File: src/rtl/edge_pkg.sv
// edge_pkg: shared state encoding and default widths for the edge pattern generator.
package edge_pkg;
   localparam int DEF_CNT_W = 8;
   localparam int DEF_NUM_W = 8;
   typedef enum logic [1:0] {IDLE, HIGH, LOW} state_t;
endpackage

File: src/rtl/edge_dcount.sv
// edge_dcount: loadable down-counter with a zero flag.
module edge_dcount #(parameter int W = 8) (
   input  logic         Clk,
   input  logic         Rst,
   input  logic         load,
   input  logic         en,
   input  logic [W-1:0] d,
   output logic         zero
);
   logic [W-1:0] q;
   always_ff @(posedge Clk or posedge Rst)
      if (Rst) q <= '0;
      else if (load) q <= d;
      else if (en) q <= q - W'(1);
   assign zero = (q == '0);
endmodule

File: src/rtl/edge_pattern_gen.sv
// edge_pattern_gen: programmable pulse-train generator with edge-aligned mark strobes.
module edge_pattern_gen import edge_pkg::*; #(
   parameter int CNT_W = DEF_CNT_W,
   parameter int NUM_W = DEF_NUM_W
) (
   input  logic             Clk,
   input  logic             Rst,
   input  logic             Start,
   input  logic [CNT_W-1:0] High_len,
   input  logic [CNT_W-1:0] Low_len,
   input  logic [NUM_W-1:0] Num_pulses,
   input  logic             Abort,
   output logic             Dout,
   output logic             Pos_mark,
   output logic             Neg_mark,
   output logic             Busy,
   output logic             Done
);
   state_t state, state_n;
   logic [CNT_W-1:0] hl, ll, ph_d;
   logic ph_load, ph_en, ph_zero, pc_load, pc_en, pc_zero;
   logic dout_n, pos_n, neg_n, busy_n, done_n;
   function automatic logic [CNT_W-1:0] m1(input logic [CNT_W-1:0] v);
      return (v == '0) ? '0 : v - CNT_W'(1);
   endfunction
   edge_dcount #(.W(CNT_W)) u_phase (
      .Clk(Clk), .Rst(Rst), .load(ph_load), .en(ph_en), .d(ph_d), .zero(ph_zero)
   );
   edge_dcount #(.W(NUM_W)) u_pulses (
      .Clk(Clk), .Rst(Rst), .load(pc_load), .en(pc_en), .d(Num_pulses), .zero(pc_zero)
   );
   always_ff @(posedge Clk or posedge Rst)
      if (Rst) begin
         state    <= IDLE;
         hl       <= '0;
         ll       <= '0;
         Dout     <= 1'b0;
         Pos_mark <= 1'b0;
         Neg_mark <= 1'b0;
         Busy     <= 1'b0;
         Done     <= 1'b0;
      end else begin
         state    <= state_n;
         hl       <= pc_load ? High_len : hl;
         ll       <= pc_load ? Low_len : ll;
         Dout     <= dout_n;
         Pos_mark <= pos_n;
         Neg_mark <= neg_n;
         Busy     <= busy_n;
         Done     <= done_n;
      end
   always_comb begin
      state_n = state;
      ph_load = 1'b0;
      ph_en   = 1'b0;
      pc_load = 1'b0;
      pc_en   = 1'b0;
      ph_d    = (state == IDLE) ? m1(High_len) : (state == HIGH) ? m1(ll) : m1(hl);
      case (state)
         IDLE: if (Start && Num_pulses != '0) begin
            state_n = HIGH;
            ph_load = 1'b1;
            pc_load = 1'b1;
         end
         HIGH: if (Abort) state_n = IDLE;
         else if (ph_zero) begin
            state_n = LOW;
            ph_load = 1'b1;
            pc_en   = 1'b1;
         end else ph_en = 1'b1;
         LOW: if (Abort) state_n = IDLE;
         else if (ph_zero) begin
            state_n = pc_zero ? IDLE : HIGH;
            ph_load = !pc_zero;
         end else ph_en = 1'b1;
         default: state_n = IDLE;
      endcase
   end
   // Dout is high exactly in HIGH, so marks fall out of state transitions
   always_comb begin
      dout_n = (state_n == HIGH);
      pos_n  = (state_n == HIGH) && (state != HIGH);
      neg_n  = (state == HIGH) && (state_n != HIGH);
      busy_n = (state_n != IDLE);
      done_n = (state == IDLE && Start && Num_pulses == '0) ||
               (state == LOW && !Abort && ph_zero && pc_zero);
   end
endmodule

File: config.mk
export PLATFORM = asap7
export DESIGN_NAME = edge_pattern_gen
export DESIGN_NICKNAME = d
export VERILOG_FILES = /design/src/rtl/edge_pkg.sv /design/src/rtl/edge_dcount.sv /design/src/rtl/edge_pattern_gen.sv
export SDC_FILE = /design/constraint.sdc
export NUM_CORES = 1
export LEC_CHECK = 0
export ABC_AREA = 1
export BUFFER_PORTS_ARGS = -buffer_cell BUFx2_ASAP7_75t_R
export CELL_PAD_IN_SITES_DETAIL_PLACEMENT = 0
export CELL_PAD_IN_SITES_GLOBAL_PLACEMENT = 1
export CORE_MARGIN = 1
export CORE_UTILIZATION = 44
export CORNER = TC
export CTS_BUF_LIST = BUFx2_ASAP7_75t_R BUFx4_ASAP7_75t_R BUFx8_ASAP7_75t_R
export DETAILED_ROUTE_END_ITERATION = 12
export GPL_TIMING_DRIVEN = 0
export HOLD_SLACK_MARGIN = 15.0
export PLACE_DENSITY = 0.86
export SLEW_MARGIN = 15
export SYNTH_ARGS = -nofsm -noshare
export SYNTH_HDL_FRONTEND = slang
export SYNTH_SLANG_ARGS = --single-unit
export TNS_END_PERCENT = 100
File: constraint.sdc
# times in ps, capacitances in fF
create_clock -name Clk -period 334 [get_ports Clk]
set_clock_uncertainty 15 [all_clocks]
set_input_delay 33.4 -clock Clk [delete_from_list [all_inputs] [get_ports Clk]]
set_output_delay 33.4 -clock Clk [all_outputs]
set_load 1 [all_outputs]
==> impl_metrics.toml, run 1 <==
[worst_setup_path]
timing.critical_path.mode_cell = "NAND2x1"
r2r_setup_slack_ps = 14
timing.critical_path.arrival_ps = 342
timing.critical_path.cells = "NAND2x1 -> NOR2x2 -> AND3x1 -> NAND2x1 -> INVx2 -> NOR2x1 -> INVx2 -> NOR2x2 -> BUFx6f -> NAND2x1 -> OAI21x1"
critical_path_type = "reg -> reg"
highest_cell_delay_on_the_worst_timing_path_ps = 70
worst_r2r_endpoint = "u_phase.q[5]"
worst_ep_required_time_ps = 356
cp_slowest_cell = "DFFASRHQNx1"
worst_r2r_startpoint = "u_phase.q[2]"
critPathCaptureType = "register"
ff2ff_path_depth = 11
worstPathMaxFanout = 10
timing.critical_path.from_type = "register"

[power]
pwr-share-comb_pct = 59.7
sequentialPowerShare_pct = 30.5
pwr_dens_mw_per_mm2 = 13700
net-switching-power_uw = 338
power.static_leakage_uw = 0.0389
sw_frac_of_total_pct = 43.4
fin_total_pwr_uw = 778
clock_power_share_pct = 9.8
irDropWorstVdd_v = 0.00393
internal_dissipation_uw = 441

[clocking]
clk_latency_ps = 55
cts_sinks = 38
cts_max_level = 2
cts_buffers = 5
tritoncts = "done"
clock_tree.buffer_depth = 2
clkSlewWorstSetupHoldPaths_ps = 39
cts.root.buffer_cell = "BUFx2"

[route]
via_cell_ratio = 5.70
drc = 0
routed-via-count = 3242
wirelength_m2_um = 313
postRouteAntennaNets = 0
postRouteWirelength_um = 825
drtIter0Drc = 21
m4_wirelength_um = 54
detailed_routing_iterations_pass_1 = 3
wl_m3_um = 431
wl_per_cell_um = 1.45

[synth]
netlist_area_um2 = 42.9
leading_area_contributor_after_synthesis = "DFFASRHQNx1"
synthArstFlopShare_pct = 100
syn-mean-instance-area_um2 = 0.128
synthesis.yosys.warnings = 1
synth_sequential_area_ratio_pct = 33.6
synthMostInstantiatedCell = "NOR2x1"
synthesis.instances = 335
yosys_top_cell_area_share_pct = 33.6
synth_area_leaders = "DFFASRHQNx1, NOR2x1, NAND2x1, OAI21x1, AO21x1"
synth_flop_cell = "DFFASRHQNx1"
synth_commonest_cells = "NOR2x1, NAND2x1, INVx1, DFFASRHQNx1"
yosys_register_bits = 38
number_of_distinct_library_cell_variants_in_the_gate_level_netlist_after_synthesis = 33

[finish]
num_antenna_cells = 0
syn2layout_area_growth_pct = 31.9
final_nets = 524
post-route-cell-area_um2 = 56.6
layout.filler_cells = 542
seq_area_um2 = 14.4
multi_input_comb_area_um2 = 25.7
drive_above_1_share_pct = 37.6

[floorplanning]
floorplan.die.height_um = 11.9
floorplan.core_area_um2 = 95.5
ios = 33
cell_row_count = 36
chipWidth_um = 11.9
dieArea_um2 = 141
floorplan.initialDensity_pct = 44.9

[global_route]
grt_first_pass_wirelength_um = 1370
grt_max_degree = 24
grt-ovfl-total = 0
track_usage_pct = 7.54
grt_pass1_vias = 3119

[status]
outcome = "completed"

[worst_hold_path]
min_path_type = "in -> reg"
worstHoldStart = "Abort"
timing.hold.worst_path_depth = 5
min_delay_worst_endpoint = "Busy"

[timing]
fin_hold_ws_ps = 16.7
tightestPinTransition_ps = 70.6
setup_violations = 0
final_max_slew_viol_count = 0
timing.slew.headroom_pct = 77.9
final-hold-violation-count = 0
finalCritPeriodShare_pct = 95.8
timing.setup.tns_ps = 0
min_clock_period_post_route_ps = 320
achievable-frequency_mhz = 3130

[placement]
placed_standard_cell_area_um2 = 49.3
place.port_buffers = 32
dpl.hpwl_um = 592
globalplace.congestion = 0.509

[run]
cap_violations = 0
-- power groups by stage --
stage	Clock, µW	Sequential, µW	Combinational, µW
6_report	76.1	237	465
3_3_place_gp	0	247	396
3_5_place_dp	0	248	400
2_1_floorplan	0	242	360
5_1_grt	80.1	241	488
4_1_cts	77.0	238	446
-- state kept, by name (all words and copies together) (netlist names) --
register    flops
Busy            1
Done            1
Neg_mark        1
Pos_mark        1
hl              8
ll              8
state           2
u_phase.q       8
u_pulses.q      8
-- logic make-up (layout without fill, tap and decap cells) --
group                  Yosys count  after routing  synth area share, %
AO/OA/AOI/OAI                   73             73                 18.4
AND/OR/NAND/NOR                154            154                 36.2
other                            1             38                0.102
XOR/XNOR                        14             14                 5.23
buffers and inverters           55            180                 6.52
flip-flops                      38             38                 33.6
-- worst max-delay path by stage --
stage	startpoint	depth (start not counted)	end
floorplan	u_phase.q[0]	9	u_phase.q[0]
global placement	u_phase.q[0]	9	u_phase.q[7]
detailed placement	u_phase.q[0]	9	u_phase.q[7]
CTS	state[0]	11	u_phase.q[2]
global route	hl[0]	9	u_phase.q[0]
finish	u_phase.q[2]	11	u_phase.q[5]
-- stage by stage --
step	std cells	worst slack (ps)	util (%)
3_3_place_gp	476	-21.9	51.3
6_report	569	14.2	59.3
4_1_cts	553	0.546	57.7
5_1_grt	569	-0.152	59.3
2_1_floorplan	372	3.77	-
3_5_place_dp	477	-25.8	51.6
-- layout by cell type (no fill, tap or decap), drive strengths merged --
master     instances
NOR3               7
DFFASRHQN         38
AOI22              2
BUF              129
OAI21             24
OA21               4
NOR2              56
AOI21             15
AO22               1
NAND3              9
AND2              16
OR4                1
XOR2              11
NAND2             51
OA22               1
OR2                4
TIEHI             38
AND4               2
AND3               6
OAI22              1
INV               51
OR3                2
XNOR2              3
AO32               1
AO21              24
-- layout make-up --
class / count / area share (%)
clock inverters: 2 / 0.258
tie cells: 38 / 2.94
multi-input cells: 241 / 45.3
repair buffers: 117 / 16.3
flip-flops and latches: 38 / 25.4
inverters: 49 / 4.02
clock buffers: 6 / 0.953
well taps: 72 / 3.71
plain buffers: 6 / 1.03
-- metal layers --
metal | vias up | part of all wire, % | global-route usage (%)
M6 | 0 | 0 | 0
M3 | 121 | 52 | 15.9
M7 | - | 0 | 0
M2 | 1757 | 38 | 16.9
M4 | 24 | 6.5 | 1.74
M1 | 1340 | - | -
M5 | 0 | 3.2 | 2.05
-- repair_timing --
item | CTS | global route
pin swaps | 2 | 4
endpoints found under the setup margin | 9 | 10
hold buffers | 59 | 1
gates resized for setup | 1 | 1
endpoints found under the hold margin | 61 | 1
setup buffers | 9 | 15
-- critical path, delay by kind of cell (launching register included) --
| family | cells | cell delay, ps |
|---|---|---|
| compound gates | 1 | 9 |
| buf+inv | 3 | 59 |
| simple gates | 7 | 144 |
| flops | 1 | 70 |
Power figures use the tool's default switching activity.
==> inputs of run 2 (changes only) <==
Settings changed: PLACE_DENSITY 0.86 to default, PLACE_DENSITY_LB_ADDON from default to 0.1.
==> impl_metrics.toml, run 2 (synthesized netlist as in run 1, its figures left out) <==
[clocking]
clock_tree.buffer_depth = 2
cts_sinks = 38
cts.root.buffer_cell = "BUFx2"
cts_max_level = 2
clk_latency_ps = 55
clkSlewWorstSetupHoldPaths_ps = 40
cts_buffers = 5
tritoncts = "done"

[timing]
finalCritPeriodShare_pct = 95.9
achievable-frequency_mhz = 3120
timing.setup.tns_ps = 0
setup_violations = 0
timing.slew.headroom_pct = 73.9
final-hold-violation-count = 0
postLayoutSetupSlackWorst_ps = 13.7
unrepaired_setup_endpoints_after_global_routing = "false"
min_clock_period_post_route_ps = 320
fin_hold_ws_ps = 16.9
tightestPinTransition_ps = 83.7
final_max_slew_viol_count = 0

[floorplanning]
floorplan.initialDensity_pct = 44.9
floorplan.core_area_um2 = 95.5
ios = 33
cell_row_count = 36
chipWidth_um = 11.9
floorplan.die.height_um = 11.9
dieArea_um2 = 141

[route]
drtIter0Drc = 28
postRouteWirelength_um = 822
postRouteAntennaNets = 0
via_cell_ratio = 5.65
wl_per_cell_um = 1.45
routed-via-count = 3197
drc = 0
detailed_routing_iterations_pass_1 = 3

[global_route]
grt_first_pass_wirelength_um = 1420
grt_pass1_vias = 3200
grt_max_degree = 20
busiest_layer = "M2"
grt-ovfl-total = 0
grt.m3_usage_pct = 16.5
global_route.usage.m2_pct = 17.7
grtUsagem4_pct = 1.98
track_usage_pct = 7.86

[finish]
syn2layout_area_growth_pct = 31.1
post_layout_nonfiller_instances = 566
num_antenna_cells = 0
final_nets = 521
drive_above_1_share_pct = 37.4
mostFrequentLayoutCell = "BUFx2"
mostFrequentLayoutCells = "BUFx2, NOR2x1, NAND2x1"
layout.filler_cells = 566

[worst_setup_path]
cpLargestDelayFamily = "buffers and inverters"
timing.critical_path.from_type = "register"
timing.critical_path.cells = "BUFx3 -> AND3x4 -> OAI21x1 -> BUFx3 -> BUFx2 -> AND2x2 -> AO21x1 -> BUFx2"
highest_cell_delay_on_the_worst_timing_path_ps = 74
critPathCaptureType = "register"
worst_ep_required_time_ps = 358
worstPathMaxFanout = 10
cp_slowest_cell = "DFFASRHQNx1"
cp.buffers_inverters = 4
timing.critical_path.arrival_ps = 344
critical_path_type = "reg -> reg"

[power]
internal_dissipation_uw = 436
sw_frac_of_total_pct = 43.6
irDropWorstVdd_v = 0.00430
pwr-share-comb_pct = 59.7
power.static_leakage_uw = 0.0381
pwr_dens_mw_per_mm2 = 13800
net-switching-power_uw = 337
clock_power_share_pct = 9.7
sequentialPowerShare_pct = 30.6

[run]
cap_violations = 0

[status]
outcome = "completed"

[placement]
globalplace.congestion = 0.539
dp.cells = 477
place.port_buffers = 32
dpl.hpwl_um = 615
dp_worst_setup_slack_ps = -30.5

[worst_hold_path]
min_path_type = "in -> reg"
## run 2: cell count changes in the layout (fill, tap and decap cells not counted)
cell,previous run,this run
NOR2x2,3,4
BUFx6f,4,2
BUFx12f,0,1
NOR2x1,53,52
BUFx16f,1,0
BUFx3,22,21
## run 2: per-layer routing
metal | up-vias | wire length [µm]
M3 | 114 | 420
M4 | 22 | 58
M6 | 0 | 0
M2 | 1727 | 321
M5 | 0 | 22
M7 | - | 0
M1 | 1334 | -
## run 2: cell type report
cell class | instances | area (µm²) | share of cell area (%)
Tap cell | 72 | 2.10 | 3.73
Clock inverter | 2 | 0.146 | 0.259
Sequential cell | 38 | 14.4 | 25.6
Multi-Input combinational cell | 241 | 25.7 | 45.7
Buffer | 6 | 0.583 | 1.04
Clock buffer | 6 | 0.539 | 0.959
Inverter | 49 | 2.27 | 4.04
Tie cell | 38 | 1.66 | 2.96
Timing Repair Buffer | 114 | 8.81 | 15.7
## run 2: stage by stage
| step | util [%] | total power, µW | area [µm²] |
|---|---|---|---|
| after detailed placement | 51.6 | 650 | 49.3 |
| after global routing | 58.9 | 808 | 56.2 |
| after global placement | 51.3 | 646 | 49.0 |
| after CTS | 57.8 | 767 | 55.2 |
| final | 58.9 | 773 | 56.2 |
| after floorplan | - | 602 | 44.5 |
## run 2: what timing repair did
item	CTS	global route
hold endpoints to repair	47	1
hold buffers	59	1
setup buffers	11	10
setup endpoints to repair	10	14
resized for setup	1	2
pin swaps	2	4
## run 2: worst register-to-register path, delay by kind of cell, from the launching register on
kind / cells / stage delay (ps)
and+or+nand+nor: 2 / 57
buffers and inverters: 4 / 121
DFF: 1 / 74
AOI/OAI and AO/OA: 2 / 39
## run 2: path summary, 6_finish.rpt
kind / from / end / slack (ps) / cells after the start
min: High_len[1] / hl[1] / 17 / 4
max reg2reg: state[0] / ll[6] / 14 / 8
max in group asynchronous: Rst / hl[2] / 225 / 6
min reg2reg: u_pulses.q[2] / u_pulses.q[2] / 39 / 1
max: state[0] / ll[6] / 14 / 8
min in group asynchronous: Rst / u_pulses.q[6] / 29 / 6
## run 2: power by group through the flow
stage | clock [µW] | combinational (µW) | sequential [µW]
after detailed placement | 0 | 402 | 248
after global placement | 0 | 398 | 248
after CTS | 77.7 | 452 | 237
after floorplan | 0 | 360 | 242
after global routing | 80.7 | 486 | 241
final | 75.3 | 461 | 237
==> inputs of run 3 (changes only) <==
Settings changed: CORE_ASPECT_RATIO from default to 0.7, CTS_CLUSTER_SIZE from default to 20.
==> impl_metrics.toml, run 3 (synthesized netlist as in run 1, its figures left out) <==
[status]
outcome = "completed"

[worst_setup_path]
cp_slowest_cell = "DFFASRHQNx1"
critical_path_type = "reg -> reg"
timing.critical_path.from_type = "register"
critPathCaptureType = "register"
cpLargestDelayFamily = "buffers and inverters"
cp.buffers_inverters = 4
highest_cell_delay_on_the_worst_timing_path_ps = 61
timing.critical_path.arrival_ps = 349
worst_ep_required_time_ps = 361
timing.critical_path.cells = "BUFx6f -> AND3x4 -> OAI21x1 -> INVx2 -> BUFx2 -> AOI22x1 -> BUFx2 -> OAI21x1"
worstPathMaxFanout = 10

[timing]
unrepaired_setup_endpoints_after_global_routing = "false"
final_max_slew_viol_count = 0
timing.setup.tns_ps = 0
finalCritPeriodShare_pct = 96.5
setup_violations = 0
timing.slew.headroom_pct = 64.9
tightestPinTransition_ps = 112
final-hold-violation-count = 0
achievable-frequency_mhz = 3100
min_clock_period_post_route_ps = 322

[clocking]
cts_max_level = 2
cts_sinks = 38
clkSlewWorstSetupHoldPaths_ps = 23
tritoncts = "done"
clock_tree.buffer_depth = 2
cts_buffers = 5
cts.root.buffer_cell = "BUFx4"
clk_latency_ps = 56

[power]
pwr_dens_mw_per_mm2 = 14100
net-switching-power_uw = 336
irDropWorstVdd_v = 0.00291
power.static_leakage_uw = 0.0387
pwr-share-comb_pct = 58.9
sw_frac_of_total_pct = 42.6
sequentialPowerShare_pct = 30.2
internal_dissipation_uw = 453
clock_power_share_pct = 10.9

[global_route]
grt_max_degree = 26
grt-ovfl-total = 0
track_usage_pct = 7.56
grt_first_pass_wirelength_um = 1380
grt_pass1_vias = 2967

[floorplanning]
cell_row_count = 30
floorplan.die.height_um = 10.3
floorplan.initialDensity_pct = 45.0
ios = 33
floorplan.core_area_um2 = 95.4
chipWidth_um = 13.8
dieArea_um2 = 142

[route]
drtIter0Drc = 37
via_cell_ratio = 5.90
detailed_routing_iterations_pass_1 = 4
drc = 0
postRouteWirelength_um = 848
wl_per_cell_um = 1.54
postRouteAntennaNets = 0
routed-via-count = 3246

[run]
cap_violations = 0

[finish]
syn2layout_area_growth_pct = 30.4
final_nets = 517
layout.filler_cells = 521
end_of_flow_core_utilization_pct = 58.7
drive_above_1_share_pct = 37.1
mostFrequentLayoutCell = "BUFx2"
num_antenna_cells = 0
mostFrequentLayoutCells = "BUFx2, NOR2x1, NAND2x1"

[placement]
dpl.hpwl_um = 623
globalplace.congestion = 0.542
place.port_buffers = 32

[worst_hold_path]
min_path_type = "in -> reg"
[run 3: changes by cell type in the layout (fill, tap and decap cells not counted)]
cell     previous run  this run
INVx4               1         0
BUFx12f             1         0
INVx3               2         3
BUFx16f             0         1
BUFx4               0         5
NAND2x1            47        46
BUFx3              21        19
INVx2               6         5
BUFx2             101        93
BUFx6f              2         4
NAND2x2             4         5
[run 3: path summary, 6_finish.rpt]
| check | startpoint | cells past startpoint | slack, ps | to |
|---|---|---|---|---|
| min in group asynchronous | Rst | 6 | 29 | u_pulses.q[4] |
| max in group asynchronous | Rst | 6 | 239 | hl[3] |
| max reg2reg | state[1] | 8 | 12 | u_pulses.q[0] |
| max | state[1] | 8 | 12 | u_pulses.q[0] |
| min | Abort | 5 | 16 | Busy |
| min reg2reg | u_pulses.q[2] | 1 | 40 | u_pulses.q[2] |
[run 3: worst register-to-register path, delay by kind of cell, from the launching register on]
kind                   cells  stage delay [ps]
DFF                        1               61
buffers and inverters      4              132
AOI/OAI and AO/OA          3               69
and+or+nand+nor            1               30
[run 3: routing by layer]
layer,wire length [µm],up-vias,global-route usage (%)
M1,-,1326,-
M2,361,1763,18.3
M3,391,130,14.2
M4,68,27,2.30
M5,26,0,2.29
M6,0,0,0
M7,0,-,0
[run 3: per-stage QoR]
| step | setup slack [ps] | hold slack [ps] | std cells | instance area, µm² | power, µW |
|---|---|---|---|---|---|
| after floorplan | 3.77 | 24.6 | 372 | 44.5 | 602 |
| after global placement | -21.1 | 41.1 | 464 | 48.6 | 647 |
| after detailed placement | -24.9 | 34.9 | 465 | 49.0 | 651 |
| after CTS | 3.64 | 15.4 | 539 | 54.7 | 775 |
| after global routing | 0.391 | 16.1 | 550 | 56.0 | 823 |
| final | 11.6 | 15.6 | 550 | 56.0 | 789 |
[run 3: timing repair]
item | 4_1_cts | 5_1_grt
hold endpoints to repair | 63 | 0
hold buffers | 57 | 0
setup buffers | 9 | 10
setup endpoints to repair | 8 | 9
pin swaps | 3 | 6
cloned | 0 | 1
resized for setup | 1 | 6
[run 3: final cells by class]
type	count	area (µm²)	share of cell area, %
Sequential cell	38	14.4	25.7
Multi-Input combinational cell	241	25.8	46.1
Inverter	49	2.29	4.09
Tie cell	38	1.66	2.97
Buffer	6	0.598	1.07
Clock inverter	1	0.0583	0.104
Timing Repair Buffer	110	8.68	15.5
Tap cell	60	1.75	3.13
Clock buffer	7	0.758	1.35
[run 3: power by group through the flow]
stage	combinational, µW	sequential [µW]	clock, µW
after floorplan	360	242	0
after global routing	489	242	91.7
final	465	239	85.7
after detailed placement	403	248	0
after CTS	448	239	87.6
after global placement	399	248	0
